### src/rtl/id_stage.sv
// MIPS-subset decode stage: IF/ID capture, bypassed 32x32 register file, load-use stall, valid/ready ID/EX register.
// Optional ILLEGAL_INST_TRAP_EN adds out_illegal and sticky illegal_seen.
module id_stage #(
    parameter int RF_DEPTH = 32,
    parameter int DATA_W   = 32
) (
    input  logic              clk,
    input  logic              rst,
    input  logic [31:0]       if_inst,
    input  logic [31:0]       if_pc,
    input  logic              if_valid,
    output logic              if_stall,
    input  logic              flush,
    input  logic              ex_mem_read,
    input  logic [4:0]        ex_rt,
    input  logic              wb_en,
    input  logic [4:0]        wb_addr,
    input  logic [DATA_W-1:0] wb_data,
    input  logic              out_ready,
    output logic              out_valid,
    output logic [31:0]       out_pc,
    output logic [DATA_W-1:0] out_rs_data,
    output logic [DATA_W-1:0] out_rt_data,
    output logic [DATA_W-1:0] out_imm,
    output logic [4:0]        out_dst,
    output logic [2:0]        out_alu_op,
    output logic              out_alu_src,
    output logic              out_mem_read,
    output logic              out_mem_write,
    output logic              out_reg_write,
`ifdef ILLEGAL_INST_TRAP_EN
    output logic              out_illegal,
    output logic              illegal_seen,
`endif
    output logic              ct_branch,
    output logic              ct_jump,
    output logic              ct_jr
);

    localparam logic [5:0] OP_RTYPE = 6'h00, OP_J   = 6'h02, OP_JAL = 6'h03, OP_BEQ = 6'h04;
    localparam logic [5:0] OP_ADDIU = 6'h09, OP_ORI = 6'h0D, OP_LUI = 6'h0F;
    localparam logic [5:0] OP_LW    = 6'h23, OP_SW  = 6'h2B;
    localparam logic [5:0] FN_JR  = 6'h08, FN_ADDU = 6'h21, FN_SUBU = 6'h23;
    localparam logic [5:0] FN_AND = 6'h24, FN_OR   = 6'h25, FN_SLT  = 6'h2A;
    localparam logic [2:0] ALU_ADD = 3'd0, ALU_SUB = 3'd1, ALU_AND = 3'd2;
    localparam logic [2:0] ALU_OR  = 3'd3, ALU_SLT = 3'd4, ALU_LUI = 3'd5;

    typedef struct packed {
        logic              valid;
        logic [31:0]       pc;
        logic [DATA_W-1:0] rs_data;
        logic [DATA_W-1:0] rt_data;
        logic [DATA_W-1:0] imm;
        logic [4:0]        dst;
        logic [2:0]        alu_op;
        logic              alu_src;
        logic              mem_read;
        logic              mem_write;
        logic              reg_write;
    } idex_t;

    logic              ifid_valid_q, ifid_valid_d;
    logic [31:0]       ifid_inst_q, ifid_inst_d;
    logic [31:0]       ifid_pc_q, ifid_pc_d;
    logic [DATA_W-1:0] rf_q [RF_DEPTH];
    logic [DATA_W-1:0] rf_d [RF_DEPTH];
    idex_t             idex_q, idex_d, dec;
    logic [DATA_W-1:0] rs_rdata, rt_rdata;
    logic              hz, bp, uses_rt;
`ifdef ILLEGAL_INST_TRAP_EN
    logic              dec_illegal, illegal_q, illegal_d, seen_q, seen_d;
`endif

    logic [5:0]  op, funct;
    logic [4:0]  rs, rt, rd;
    logic [15:0] imm16;
    assign op    = ifid_inst_q[31:26];
    assign rs    = ifid_inst_q[25:21];
    assign rt    = ifid_inst_q[20:16];
    assign rd    = ifid_inst_q[15:11];
    assign imm16 = ifid_inst_q[15:0];
    assign funct = ifid_inst_q[5:0];

    always_comb begin
        rf_d = rf_q;
        if (wb_en && wb_addr != 5'd0) rf_d[wb_addr] = wb_data;
    end

    // A same-cycle write-back wins over the stored value; r0 is hardwired to zero.
    always_comb begin
        // NOTE: combinational blocks use blocking '=' so later statements see earlier results.
        rs_rdata = rf_q[rs];
        if (rs == 5'd0)                         rs_rdata = '0;
        else if (wb_en && wb_addr == rs)        rs_rdata = wb_data;
        rt_rdata = rf_q[rt];
        if (rt == 5'd0)                         rt_rdata = '0;
        else if (wb_en && wb_addr == rt)        rt_rdata = wb_data;
    end

    always_comb begin
        // NOTE: every field gets a default before the case, so no latch can be inferred.
        dec         = '0;
        dec.valid   = 1'b1;
        dec.pc      = ifid_pc_q;
        dec.rs_data = rs_rdata;
        dec.rt_data = rt_rdata;
        dec.imm     = {{(DATA_W-16){imm16[15]}}, imm16};
`ifdef ILLEGAL_INST_TRAP_EN
        dec_illegal = 1'b0;
`endif
        case (op)
            OP_RTYPE: begin
                dec.dst       = rd;
                dec.reg_write = 1'b1;
                case (funct)
                    FN_ADDU: dec.alu_op = ALU_ADD;
                    FN_SUBU: dec.alu_op = ALU_SUB;
                    FN_AND:  dec.alu_op = ALU_AND;
                    FN_OR:   dec.alu_op = ALU_OR;
                    FN_SLT:  dec.alu_op = ALU_SLT;
                    FN_JR:   dec.reg_write = 1'b0;
                    default: begin
                        dec.dst       = '0;
                        dec.reg_write = 1'b0;
`ifdef ILLEGAL_INST_TRAP_EN
                        dec_illegal   = 1'b1;
`endif
                    end
                endcase
            end
            OP_ADDIU: begin dec.dst = rt; dec.alu_src = 1'b1; dec.reg_write = 1'b1; end
            OP_ORI: begin
                dec.dst = rt; dec.alu_op = ALU_OR; dec.alu_src = 1'b1; dec.reg_write = 1'b1;
                dec.imm = {{(DATA_W-16){1'b0}}, imm16};
            end
            OP_LUI: begin dec.dst = rt; dec.alu_op = ALU_LUI; dec.alu_src = 1'b1; dec.reg_write = 1'b1; end
            OP_LW: begin
                dec.dst = rt; dec.alu_src = 1'b1; dec.mem_read = 1'b1; dec.reg_write = 1'b1;
            end
            OP_SW:  begin dec.dst = rt; dec.alu_src = 1'b1; dec.mem_write = 1'b1; end
            OP_BEQ: begin dec.dst = rt; dec.alu_op = ALU_SUB; end
            OP_J:   ;
            OP_JAL: begin dec.dst = 5'd31; dec.reg_write = 1'b1; end
            default: begin
`ifdef ILLEGAL_INST_TRAP_EN
                dec_illegal = 1'b1;
`endif
            end
        endcase
    end

    assign uses_rt   = (op == OP_RTYPE) || (op == OP_SW) || (op == OP_BEQ);
    assign hz        = ifid_valid_q && ex_mem_read && (ex_rt != 5'd0) &&
                       ((ex_rt == rs) || (uses_rt && ex_rt == rt));
    assign bp        = idex_q.valid && !out_ready;
    assign if_stall  = rst && (hz || bp) && !flush;
    assign ct_branch = ifid_valid_q && (op == OP_BEQ);
    assign ct_jump   = ifid_valid_q && ((op == OP_J) || (op == OP_JAL));
    assign ct_jr     = ifid_valid_q && (op == OP_RTYPE) && (funct == FN_JR);

    // Priority: flush kills both stages, backpressure freezes both, a hazard inserts a bubble.
    always_comb begin
        ifid_valid_d = ifid_valid_q;
        ifid_inst_d  = ifid_inst_q;
        ifid_pc_d    = ifid_pc_q;
        idex_d       = idex_q;
`ifdef ILLEGAL_INST_TRAP_EN
        illegal_d    = illegal_q;
`endif
        if (flush) begin
            ifid_valid_d = 1'b0;
            idex_d       = '0;
`ifdef ILLEGAL_INST_TRAP_EN
            illegal_d    = 1'b0;
`endif
        end else if (bp) begin
            idex_d = idex_q;
        end else if (hz) begin
            idex_d = '0;
`ifdef ILLEGAL_INST_TRAP_EN
            illegal_d = 1'b0;
`endif
        end else begin
            idex_d       = ifid_valid_q ? dec : '0;
            ifid_valid_d = if_valid;
            ifid_inst_d  = if_inst;
            ifid_pc_d    = if_pc;
`ifdef ILLEGAL_INST_TRAP_EN
            illegal_d    = ifid_valid_q && dec_illegal;
`endif
        end
`ifdef ILLEGAL_INST_TRAP_EN
        seen_d = seen_q || illegal_d;
`endif
    end

    always_ff @(posedge clk) begin
        if (!rst) begin
            ifid_valid_q <= 1'b0;
            ifid_inst_q  <= '0;
            ifid_pc_q    <= '0;
            idex_q       <= '0;
            // NOTE: the register file is reset explicitly, so it maps to flops, not a RAM macro.
            for (int i = 0; i < RF_DEPTH; i++) rf_q[i] <= '0;
`ifdef ILLEGAL_INST_TRAP_EN
            illegal_q    <= 1'b0;
            seen_q       <= 1'b0;
`endif
        end else begin
            ifid_valid_q <= ifid_valid_d;
            ifid_inst_q  <= ifid_inst_d;
            ifid_pc_q    <= ifid_pc_d;
            idex_q       <= idex_d;
            rf_q         <= rf_d;
`ifdef ILLEGAL_INST_TRAP_EN
            illegal_q    <= illegal_d;
            seen_q       <= seen_d;
`endif
        end
    end

    assign out_valid     = idex_q.valid;
    assign out_pc        = idex_q.pc;
    assign out_rs_data   = idex_q.rs_data;
    assign out_rt_data   = idex_q.rt_data;
    assign out_imm       = idex_q.imm;
    assign out_dst       = idex_q.dst;
    assign out_alu_op    = idex_q.alu_op;
    assign out_alu_src   = idex_q.alu_src;
    assign out_mem_read  = idex_q.mem_read;
    assign out_mem_write = idex_q.mem_write;
    assign out_reg_write = idex_q.reg_write;
`ifdef ILLEGAL_INST_TRAP_EN
    assign out_illegal   = illegal_q;
    assign illegal_seen  = seen_q;
`endif

endmodule
### config.mk
export PLATFORM = ihp-sg13g2
export DESIGN_NAME = id_stage
export DESIGN_NICKNAME = d
export VERILOG_FILES = /design/src/rtl/id_stage.sv
export SDC_FILE = /design/constraint.sdc
export NUM_CORES = 2
export LEC_CHECK = 0
export ABC_AREA = 1
export BUFFER_PORTS_ARGS = -buffer_cell sg13g2_buf_4
export CELL_PAD_IN_SITES_DETAIL_PLACEMENT = 1
export CELL_PAD_IN_SITES_GLOBAL_PLACEMENT = 2
export CORE_MARGIN = 30
export CORE_UTILIZATION = 43
export DETAILED_ROUTE_END_ITERATION = 10
export PLACE_DENSITY = 0.86
export RECOVER_POWER = 50
export SYNTH_ARGS = -nofsm -noshare
export SYNTH_HDL_FRONTEND = slang
export SYNTH_SLANG_ARGS = --single-unit
### constraint.sdc
create_clock -name clk -period 2 [get_ports clk]
set_input_delay 0 -clock clk [delete_from_list [all_inputs] [get_ports clk]]
set_output_delay 0 -clock clk [all_outputs]
set_load 0.1 [all_outputs]
### ihp-sg13g2_excerpts/config.mk
# Excerpt of ihp-sg13g2/config.mk
# The design's config.mk overrides what is set with ?=.
export DONT_USE_CELLS += \
sg13g2_lgcp_1 \
sg13g2_sighold \
sg13g2_slgcp_1 \
sg13g2_dfrbp_2
export IO_PLACER_V ?= Metal2
export IO_PLACER_H ?= Metal3
export MIN_ROUTING_LAYER    ?= Metal2
export MAX_ROUTING_LAYER    ?= Metal5
### ihp-sg13g2_excerpts/tech.lef
# Excerpt of ihp-sg13g2/lef/sg13g2_tech.lef
LAYER Metal2
  TYPE ROUTING ;
  DIRECTION VERTICAL ;
  PITCH 0.48 ;
  WIDTH 0.20 ;
END Metal2
LAYER Metal3
  TYPE ROUTING ;
  DIRECTION HORIZONTAL ;
  PITCH 0.42 ;
  WIDTH 0.20 ;
END Metal3
LAYER Metal4
  TYPE ROUTING ;
  DIRECTION VERTICAL ;
  PITCH 0.48 ;
  WIDTH 0.20 ;
END Metal4
LAYER Metal5
  TYPE ROUTING ;
  DIRECTION HORIZONTAL ;
  PITCH 0.42 ;
  WIDTH 0.20 ;
END Metal5
# Excerpt of ihp-sg13g2/lef/sg13g2_stdcell.lef
SITE CoreSite
  CLASS CORE ;
  SIZE 0.48 BY 3.78 ;
END CoreSite
### ihp-sg13g2_excerpts/setRC.tcl
# Excerpt of ihp-sg13g2/setRC.tcl
# kohm/um and pF/um, for estimates until the routed wires are extracted.
set_layer_rc -layer Metal2 -resistance 2.53519E-03 -capacitance 1.69121E-04
set_layer_rc -layer Metal3 -resistance 1.54329E-03 -capacitance 1.82832E-04
set_layer_rc -layer Metal4 -resistance 6.31424E-04 -capacitance 1.66454E-04
set_layer_rc -layer Metal5 -resistance 6.84051E-04 -capacitance 8.57431E-05
set_wire_rc -signal -resistance 2.07259E-03 -capacitance 1.73072E-04
set_wire_rc -clock -resistance 2.48603E-03 -capacitance 1.44812E-04
### ihp-sg13g2_excerpts/cells.lib
/* An excerpt, not the whole library; the values are those that the flow read. It holds, for a
   selection of cell families, the type with the most total area after synthesis. Some cells of the
   worst setup path after synthesis are included. Some of that path's arcs have their delay table,
   in full. Further tables are examples, with their first few index points only. Other cells,
   attributes and tables are omitted. */
/* ihp-sg13g2/lib/sg13g2_stdcell_typ_1p20V_25C.lib */
library (sg13g2_stdcell_typ_1p20V_25C) {
  delay_model : table_lookup;
  capacitive_load_unit (1,pf);
  leakage_power_unit : "1pW";
  time_unit : "1ns";
  voltage_unit : "1V";
  nom_temperature : 25;
  nom_voltage : 1.2;
  operating_conditions (sg13g2_stdcell_typ_1p20V_25C) {
    process : 1;
    temperature : 25;
    voltage : 1.2;
  }
  power_lut_template (POWER_7x7ds1) {
    variable_1 : input_transition_time;
    variable_2 : total_output_net_capacitance;
  }
  lu_table_template (TIMING_DELAY_7x7ds1) {
    variable_1 : input_net_transition;
    variable_2 : total_output_net_capacitance;
  }
  power_lut_template (passive_POWER_7x1ds1) {
    variable_1 : input_transition_time;
  }
  cell (sg13g2_a21oi_1) {
    area : 9.072;
    cell_leakage_power : 114.477;
    pin (Y) {
      direction : "output";
      function : "!((A1*A2)+B1)";
      max_capacitance : 0.3;
      internal_power () {
        related_pin : "B1";
        rise_power (POWER_7x7ds1) {
          index_1 ("0.0186, 0.0966");
          index_2 ("0.001, 0.0234, 0.039");
          values ( \
            "0.00220478, 0.00264468, 0.0026041", \
            "0.00214634, 0.00240001, 0.00244723" \
          );
        }
      }
    }
    pin (A1) {
      direction : "input";
      capacitance : 0.00301392;
    }
    pin (A2) {
      direction : "input";
      capacitance : 0.00304949;
    }
    pin (B1) {
      direction : "input";
      capacitance : 0.00287829;
    }
  }
  cell (sg13g2_buf_2) {
    area : 9.072;
    pin (X) {
      direction : "output";
      function : "A";
      max_capacitance : 0.6;
      timing () {
        related_pin : "A";
        timing_sense : positive_unate;
        timing_type : combinational;
        cell_fall (TIMING_DELAY_7x7ds1) {
          index_1 ("0.0186, 0.0966, 0.174, 0.3294, 0.6408, 1.263, 2.5074");
          index_2 ("0.001, 0.0468, 0.078, 0.1296, 0.216, 0.36, 0.6");
          values ( \
            "0.0610477, 0.122568, 0.157706, 0.215185, 0.311077, 0.470558, 0.736255", \
            "0.0973287, 0.160149, 0.195372, 0.252816, 0.348678, 0.508213, 0.773823", \
            "0.121182, 0.185907, 0.221283, 0.278717, 0.374545, 0.533945, 0.799671", \
            "0.154834, 0.224317, 0.259635, 0.317004, 0.4127, 0.572011, 0.837483", \
            "0.200369, 0.278554, 0.314848, 0.371552, 0.466412, 0.625818, 0.890958", \
            "0.25536, 0.348347, 0.386094, 0.442896, 0.537948, 0.696205, 0.961124", \
            "0.323575, 0.436744, 0.478766, 0.539276, 0.635419, 0.794093, 1.05872" \
          );
        }
      }
    }
    pin (A) {
      direction : "input";
      capacitance : 0.00261926;
    }
  }
  cell (sg13g2_dfrbpq_1) {
    area : 48.9888;
    cell_leakage_power : 510.516;
    pin (Q) {
      direction : "output";
      function : "IQ";
      max_capacitance : 0.3;
    }
    pin (CLK) {
      direction : "input";
      capacitance : 0.00276968;
      internal_power () {
        rise_power (passive_POWER_7x1ds1) {
          index_1 ("0.0186, 0.0966");
          values ( \
            "0.0110468, 0.0106605" \
          );
        }
      }
    }
    pin (D) {
      direction : "input";
      capacitance : 0.00141962;
    }
    pin (RESET_B) {
      direction : "input";
      capacitance : 0.00508666;
    }
    ff (IQ,IQN) {
      clear : "RESET_B'";
      clocked_on : "CLK";
      next_state : "D";
    }
  }
  cell (sg13g2_inv_1) {
    area : 5.4432;
    cell_leakage_power : 63.0032;
    pin (Y) {
      direction : "output";
      function : "!(A)";
      max_capacitance : 0.3;
    }
    pin (A) {
      direction : "input";
      capacitance : 0.00286745;
    }
  }
  cell (sg13g2_nand2_1) {
    area : 7.2576;
    cell_leakage_power : 81.2456;
    pin (Y) {
      direction : "output";
      function : "!(A*B)";
      max_capacitance : 0.3;
    }
    pin (A) {
      direction : "input";
      capacitance : 0.00288593;
    }
    pin (B) {
      direction : "input";
      capacitance : 0.00297812;
    }
  }
  cell (sg13g2_nand2_2) {
    area : 10.8864;
    pin (Y) {
      direction : "output";
      function : "!(A*B)";
      max_capacitance : 0.6;
      timing () {
        related_pin : "B";
        timing_sense : negative_unate;
        timing_type : combinational;
        cell_rise (TIMING_DELAY_7x7ds1) {
          index_1 ("0.0186, 0.0966, 0.174, 0.3294, 0.6408, 1.263, 2.5074");
          index_2 ("0.001, 0.0468, 0.078, 0.1296, 0.216, 0.36, 0.6");
          values ( \
            "0.0246127, 0.0903247, 0.133784, 0.205462, 0.325464, 0.525477, 0.858124", \
            "0.0487727, 0.133504, 0.17829, 0.250165, 0.370137, 0.570481, 0.902809", \
            "0.0611994, 0.168046, 0.21761, 0.292105, 0.412426, 0.612261, 0.945095", \
            "0.0776601, 0.22231, 0.28416, 0.370306, 0.49817, 0.700453, 1.03333", \
            "0.0970966, 0.301209, 0.384331, 0.496352, 0.649772, 0.871069, 1.21215", \
            "0.117837, 0.402762, 0.52099, 0.672913, 0.87744, 1.15228, 1.53852", \
            "0.135257, 0.528177, 0.697817, 0.918504, 1.20165, 1.57283, 2.06489" \
          );
        }
      }
    }
    pin (A) {
      direction : "input";
      capacitance : 0.00559162;
    }
    pin (B) {
      direction : "input";
      capacitance : 0.00571313;
    }
  }
  cell (sg13g2_nor2b_1) {
    area : 9.072;
    pin (Y) {
      direction : "output";
      function : "!(A+!B_N)";
      max_capacitance : 0.3;
      timing () {
        related_pin : "B_N";
        timing_sense : positive_unate;
        timing_type : combinational;
        cell_rise (TIMING_DELAY_7x7ds1) {
          index_1 ("0.0186, 0.0966, 0.174, 0.3294, 0.6408, 1.263, 2.5074");
          index_2 ("0.001, 0.0234, 0.039, 0.0648, 0.108, 0.18, 0.3");
          values ( \
            "0.0718906, 0.203199, 0.292994, 0.441362, 0.689935, 1.10338, 1.79305", \
            "0.105429, 0.236985, 0.327056, 0.475574, 0.724119, 1.13847, 1.82787", \
            "0.126989, 0.258726, 0.348764, 0.49739, 0.746092, 1.15988, 1.85035", \
            "0.15766, 0.290193, 0.380441, 0.529099, 0.777586, 1.19165, 1.88131", \
            "0.199678, 0.335331, 0.425212, 0.574097, 0.822785, 1.23694, 1.92687", \
            "0.257633, 0.399417, 0.489182, 0.638048, 0.887326, 1.3009, 1.99071", \
            "0.33249, 0.488753, 0.578974, 0.728364, 0.977157, 1.39116, 2.08124" \
          );
        }
      }
    }
    pin (A) {
      direction : "input";
      capacitance : 0.00292348;
    }
    pin (B_N) {
      direction : "input";
      capacitance : 0.00226593;
    }
  }
  cell (sg13g2_o21ai_1) {
    area : 9.072;
    cell_leakage_power : 126.64;
    pin (Y) {
      direction : "output";
      function : "!((A1+A2)*B1)";
      max_capacitance : 0.3;
    }
    pin (A1) {
      direction : "input";
      capacitance : 0.00337155;
    }
    pin (A2) {
      direction : "input";
      capacitance : 0.0033406;
    }
    pin (B1) {
      direction : "input";
      capacitance : 0.00320963;
    }
  }
}
Word level (Yosys, flattened, before mapping)
Index checks and enable logic that the tools add are counted.
{"block": "classes", "addsub": 0, "multipliers": 0, "div_mod_pow": 0, "order_cmp": 4, "eq_ne": 18, "shift": 0, "muxes": 25, "bitwise_logic": 7, "reduce_logical": 35}
{"operator": "1024-bit bitwise mux", "n": 1}
{"operator": "32-bit binary-select mux with 5-bit select", "n": 2}
{"operator": "32-bit two-way mux", "n": 10}
{"operator": "141-bit two-way mux", "n": 2}
{"operator": "32-bit demux with 5-bit select", "n": 1}
{"operator": "6-bit == test (second input constant)", "n": 7}
{"operator": "6-bit by 4-bit == test with 1-bit output (second input constant)", "n": 4}
{"operator": "3-bit one-hot mux with 4 select lines", "n": 2}
{"operator": "5-bit == test", "n": 4}
{"operator": "6-bit greater-or-equal comparator (second input constant)", "n": 3}
{"operator": "5-bit inverter with 6-bit output", "n": 3}
{"operator": "1-bit logical AND", "n": 15}
{"operator": "5-bit one-hot mux with 3 select lines", "n": 1}
{"operator": "5-bit OR reduction", "n": 3}
{"operator": "6-bit by 2-bit == test with 1-bit output (second input constant)", "n": 2}
{"operator": "6-bit OR reduction", "n": 2}
{"operator": "5-bit zero test", "n": 2}
{"operator": "5-bit nonzero test", "n": 2}
{"operator": "6-bit by 3-bit == test with 1-bit output (second input constant)", "n": 1}
{"operator": "6-bit zero test", "n": 1}
{"operator": "6-bit by 1-bit < comparator with 1-bit output (second input constant)", "n": 1}
{"operator": "1-bit logical OR", "n": 5}
{"operator": "5-bit two-way mux", "n": 1}
{"operator": "1-bit two-way mux", "n": 4}
{"operator": "other kinds (6)", "n": 10}
{"block": "totals", "register_bits": 1230, "latch_bits": 0, "ramBits": 0, "mem_bits_ro": 0, "inputBits": 113, "out_inout_bits": 145, "word_cells": 135, "mem_count": 0}

Logic depth before layout (Yosys ltp)
{"block": "logic_depth", "ltp_word": 9, "mapped_depth": 16}

Least setup slack after synthesis
OpenSTA, ideal clock, no wires.
{"block": "synth_timing", "path_type": "register to output", "start": "register idex_q, in the netlist out_valid", "end": "output port if_stall", "t_arrival_ns": 1.561, "path_slack_ns": 0.439, "stages_incl_launch_ff": 8, "n_path_buf": 2, "path_cell_list": "dfrbpq_1 nor2b_1 buf_1 inv_1 buf_2 nand2_2 inv_1 nor2_1"}
{"block": "synth_via", "elab_chain_cells": 4}
{"element": "start, declared", "line_no": "67", "source": "idex_t idex_q, idex_d, dec;"}
{"element": "start signal, assigned", "line_no": "213", "source": "idex_q <= idex_d;"}
{"element": "1-bit logical AND", "line_no": "155", "source": "assign bp = idex_q.valid && !out_ready;"}
{"element": "1-bit logical OR", "line_no": "156", "source": "assign if_stall = rst && (hz || bp) && !flush;"}
{"element": "1-bit logical AND (2 in series)", "line_no": "156"}
{"element": "end, declared", "line_no": "12", "source": "output logic if_stall,"}
No other way between the ends.

Worst setup path after layout
{"block": "layout_timing", "start": "input port wb_en", "end": "register rf_q[405] (netlist name)"}
{"block": "layout_via", "elab_chain_cells": 1}
{"element": "start, declared", "line_no": "16", "source": "input logic wb_en,"}
{"element": "1-bit logical AND", "line_no": "86", "source": "if (wb_en && wb_addr != 5'd0) rf_d[wb_addr] = wb_data;"}
{"element": "end signal, assigned", "line_no": "214", "source": "rf_q <= rf_d;"}
{"element": "end, declared", "line_no": "65", "source": "logic [DATA_W-1:0] rf_q [RF_DEPTH];"}
No other way between the ends.
A chain may end at the register's enable or synchronous reset.

Cells and area after synthesis, for the excerpt's cell types
{"cell": "dfrbpq_1", "n": 1183, "area_um2": 57953.8}
{"cell": "a21oi_1", "n": 1625, "area_um2": 14742.0}
{"cell": "nand2_1", "n": 1689, "area_um2": 12258.1}
{"cell": "o21ai_1", "n": 1347, "area_um2": 12220.0}
{"cell": "inv_1", "n": 1036, "area_um2": 5639.2}
{"cell": "buf_2", "n": 338, "area_um2": 3066.3}
{"cell": "nor2b_1", "n": 68, "area_um2": 616.9}
{"cell": "nand2_2", "n": 6, "area_um2": 65.3}
{"cell": "types not in the excerpt (22)", "n": 2373, "area_um2": 24656.7}
{"cell": "all cells", "n": 9665, "area_um2": 131218.2}

Slew, load and delay along the worst setup path after synthesis
OpenSTA, ideal clock, no wires.
{"block": "synth_launch", "path_type": "register to output", "launch_clock_arrival_ns": 0.0000}
{"cell": "dfrbpq_1", "arc": "CLK to Q", "edge_in_out": "rise to rise", "input_transition_ns": 0.0000, "fanout": 2, "load_pF": 0.1023, "cell_delay_ns": 0.4314, "t_out_ns": 0.4314}
{"cell": "nor2b_1", "arc": "B_N to Y", "edge_in_out": "rise to rise", "input_transition_ns": 0.4194, "fanout": 1, "load_pF": 0.0023, "cell_delay_ns": 0.1775, "t_out_ns": 0.6090}
{"cell": "buf_1", "arc": "A to X", "edge_in_out": "rise to rise", "input_transition_ns": 0.0447, "fanout": 5, "load_pF": 0.0138, "cell_delay_ns": 0.0986, "t_out_ns": 0.7075}
{"cell": "inv_1", "arc": "A to Y", "edge_in_out": "rise to fall", "input_transition_ns": 0.0663, "fanout": 1, "load_pF": 0.0026, "cell_delay_ns": 0.0368, "t_out_ns": 0.7443}
{"cell": "buf_2", "arc": "A to X", "edge_in_out": "fall to fall", "input_transition_ns": 0.0239, "fanout": 8, "load_pF": 0.0232, "cell_delay_ns": 0.0933, "t_out_ns": 0.8376}
{"cell": "nand2_2", "arc": "B to Y", "edge_in_out": "fall to rise", "input_transition_ns": 0.0479, "fanout": 5, "load_pF": 0.0205, "cell_delay_ns": 0.0647, "t_out_ns": 0.9023}
{"cell": "inv_1", "arc": "A to Y", "edge_in_out": "rise to fall", "input_transition_ns": 0.0592, "fanout": 2, "load_pF": 0.0057, "cell_delay_ns": 0.0440, "t_out_ns": 0.9462}
{"cell": "nor2_1", "arc": "B to Y", "edge_in_out": "fall to rise", "input_transition_ns": 0.0315, "fanout": 1, "load_pF": 0.1000, "cell_delay_ns": 0.6145, "t_out_ns": 1.5607}
{"block": "synth_path_end", "t_arrival_ns": 1.5607, "required_ns": 2.0000, "path_slack_ns": 0.4393}

==> metrics.log <==
[metrics] Hold WC Path Type: primary input to flop
[metrics] Reg power frac: 51.7%
[metrics] GR Util All Layers: 15.9%
[metrics] combined area of all synthesized cells: 131000 sq um
[metrics] final routed DRC violation total: 0
[metrics] number of tap cells added at floorplan: 0
[metrics] GRT overflow: 0
[metrics] net count reported at finish: 12274
[metrics] fraction of layout cells with a size suffix above 1: 9.35%
[metrics] worst slack at placement: -187 ps
[metrics] WL/cell: 39.5 microns
[metrics] vias in the first global route: ~76000
[metrics] switch share: between 20% and 30%
[metrics] first-pass GRT wire length: approximately 670000 microns
[metrics] Detailed Route WL: approximately 480000 microns
[metrics] Starting DRT DRC Count: ~6000
[metrics] outcome: finished, violations left
[metrics] # clock sinks: ~1200
[metrics] number of I/O port buffers: 257
[metrics] final critical-path share of the clock period: 103%
[metrics] Setup Crit Path Kind: primary input to flop
[metrics] WP buf/inv: 5
[metrics] initial core utilization: 43.1%
[metrics] number of nets with antenna violations after routing: 0
[metrics] crit path launch type: primary input
[metrics] count of standard-cell rows: around 150
[metrics] number of synthesized register bits: between 1000 and 1500
[metrics] violated checks: max-fanout violations, negative setup slack
[metrics] Final Power: about 0.063 W
[metrics] final RePlAce weighted congestion: approximately 0.55
[metrics] Root Driver: buf_16
[metrics] Leakage Power: between 8000 and 9000 nW
[metrics] synthesis-to-layout area growth: 21.5%
[metrics] antenna diode instance count: 0
[metrics] Warnings, synthesis: 1
[metrics] half-perimeter wire length after placement: 374000 microns
[metrics] Clock Power Share: 37.2%
[metrics] horizontal die dimension: 612 microns
[metrics] Net Switching: between 0.01 and 0.015 W
[metrics] most used cell along the critical path: buf_1
[metrics] Core Box Area: 305000 sq um
[metrics] final-report setup violation count: 24
[metrics] number of vias per cell after detailed routing: 6.41
[metrics] final setup skew: about 17 ps
[metrics] Rel. slew slack: roughly three quarters
[metrics] number of max-fanout violations in the final report: 1
[metrics] Clk Latency, worst-skew pair: around 450 ps
[metrics] CTS tree: built
[metrics] Synth cell types: 30
[metrics] commonest non-fill, non-tap cells in the layout: 1681 x nand2_1, 1617 x a21oi_1, 1347 x o21ai_1
[metrics] total iterations of the first detailed-routing run: 5
[metrics] most frequently used flop master after synthesis: dfrbpq_1
[metrics] Die Footprint: 375000 sq um
[metrics] relative contribution of combinational cells to total power: 11.1%
[metrics] maximum number of pins on one net before global-route repair: 17
[metrics] most common library cell in the layout ignoring fill and taps: nand2_1
[metrics] via total after detailed routing: between 70000 and 80000
[metrics] average instance area after synthesis: roughly 14 sq um
[metrics] power density over the cells: 396 nW/um^2
[metrics] clock tree buffer depth: 4
[metrics] worst ir drop on vdd: ~14 mV
[metrics] Max Fanout on Critical Path: 8
[metrics] clock-pin transition on the worst setup and hold timing paths: around 30 ps
[metrics] Worst-Margin Slew: between 600 and 700 ps
[metrics] min Tclk post-route: 2060 ps
[metrics] number of antenna violations at the first check in global routing: 19
[metrics] element type at the critical path end: flop
[metrics] maximum single-stage delay on the critical path: around 420 ps
[metrics] Top Ports: ~260
[metrics] final number of hold-violating endpoints: 0
[metrics] die height: between 600 and 700 microns
[metrics] post-synthesis instance total: 9665
[metrics] internal power of the cells: around 0.05 W
[metrics] count of final max-slew check failures: 0
[metrics] max-cap violations: 0
[metrics] area of all placed cells without fillers: roughly 160000 sq um
[metrics] required time of the worst setup path: 2310 ps
[metrics] unrepaired setup endpoints after global routing: true
[metrics] cell family contributing the most delay on the critical path: buffers and inverters
[metrics] FMAX: between 400 and 500 MHz
[metrics] total cell area at the placement stage: around 150000 sq um
[metrics] cells traversed along the worst timing path: dlygate4sd3_1 -> buf_1 -> nand2_1 -> nor2_1 -> nand2_1 -> buf_1 -> buf_1 -> buf_1 -> o21ai_1 -> a21oi_1
[metrics] crit path DAT: about 2400 ps
[metrics] depth of the CTS H-tree: 5
[metrics] number of buffers created by CTS: 197
[metrics] cell type of the slowest stage on the worst timing path: dlygate4sd3_1
[metrics] Setup Total Neg Slack: -479 ps
[metrics] fin worst setup slack: -64.2 ps
[metrics] share of the yosys chip area belonging to registers: between 40% and 50%
-- state kept, by name, indices dropped and copies added, names as in the netlist, 3 cells and up --
register / flops
ifid_inst_q: 32
ifid_pc_q: 32
out_alu_op: 3
out_dst: 5
out_imm: 17
out_pc: 32
out_rs_data: 32
out_rt_data: 32
rf_q: 992
-- cell usage after synthesis (2+ instances only) --
cell type	count	area, sq um
a22oi_1	123	1330
buf_8	117	2760
buf_1	327	2370
nand4_1	41	446
nand3_1	860	7800
nor2b_1	68	617
inv_2	10	72.6
buf_4	197	2860
buf_16	14	635
nand2_1	1689	12300
nand2b_1	24	218
nor2_2	126	1370
nand2_2	6	65.3
nor3_1	74	671
xor2_1	15	218
nor2_1	368	2670
o21ai_1	1347	12200
nor3_2	68	1110
a21oi_1	1625	14700
xnor2_1	2	29.0
inv_1	1036	5640
buf_2	338	3070
dfrbpq_1	1183	58000
-- stage by stage --
step | cells | hold slack [ps] | utilization, %
after floorplan | 10847 | 113 | -
after global placement | 11774 | 181 | 48.5
after detailed placement | 11775 | 182 | 48.5
after CTS | 12165 | 3.76 | 52.6
after global routing | 12172 | 54.4 | 52.4
final | 12172 | 181 | 52.4
-- tightest hold or removal path: cells and delay by family --
kind | cells | cell delay (ps)
simple gates | 3 | 370
buf+inv | 2 | 130
compound gates | 1 | 90
-- metal layers --
metal	up-vias	GRT usage (%)	wire length, microns
Metal2	37760	37.8	231000
Metal1	36606	-	-
Metal5	-	0.0952	1490
Metal3	3550	24.8	207000
Metal4	98	2.28	40000
-- layout make-up --
cell class                 count  area [sq um]
fill                       21937        145000
sequential                  1183         58000
multi-input combinational   6440         56000
timing repair buffer        2108         21700
clock buffer                 209          9480
tie                         1183          8590
inverter                    1048          5750
clock inverter                 1          5.44
-- cells by family after synthesis --
logic type      count (synthesis)  synth area share [%]
simple gates                 3328                  20.8
compound gates               3095                  21.6
buf+inv                      2041                  13.3
flops                        1183                  44.2
xor+xnor                       17                 0.188
other cells                     1               0.00553
-- final timing paths --
check / from / endpoint / depth (start not counted) / slack [ps]
worst min-delay path: wb_addr[1] / rf_q[338] / 6 / 180
worst max register to register: ifid_inst_q[16] / ifid_inst_q[28] / 16 / -20
worst max-delay path: wb_en / rf_q[405] / 10 / -60
worst min register to register: rf_q[974] / rf_q[974] / 2 / 300
-- power by group through the flow --
stage	logic, W	clock network [W]	registers [W]
after floorplan	0.00381	0	0.0329
after global placement	0.00637	0	0.0329
after detailed placement	0.00648	0	0.0329
after CTS	0.00676	0.0233	0.0327
after global routing	0.00756	0.0243	0.0327
final	0.00703	0.0235	0.0327
-- timing repair --
item / CTS / global route
endpoints found under the hold margin: 592 / 0
gates cloned: 0 / 0
pin swaps: 4 / 19
setup endpoints to repair: 27 / 148
hold buffers: 172 / 0
setup buffers: 8 / 10
resized for setup: 24 / 100
(Power assumes the default switching activity.)
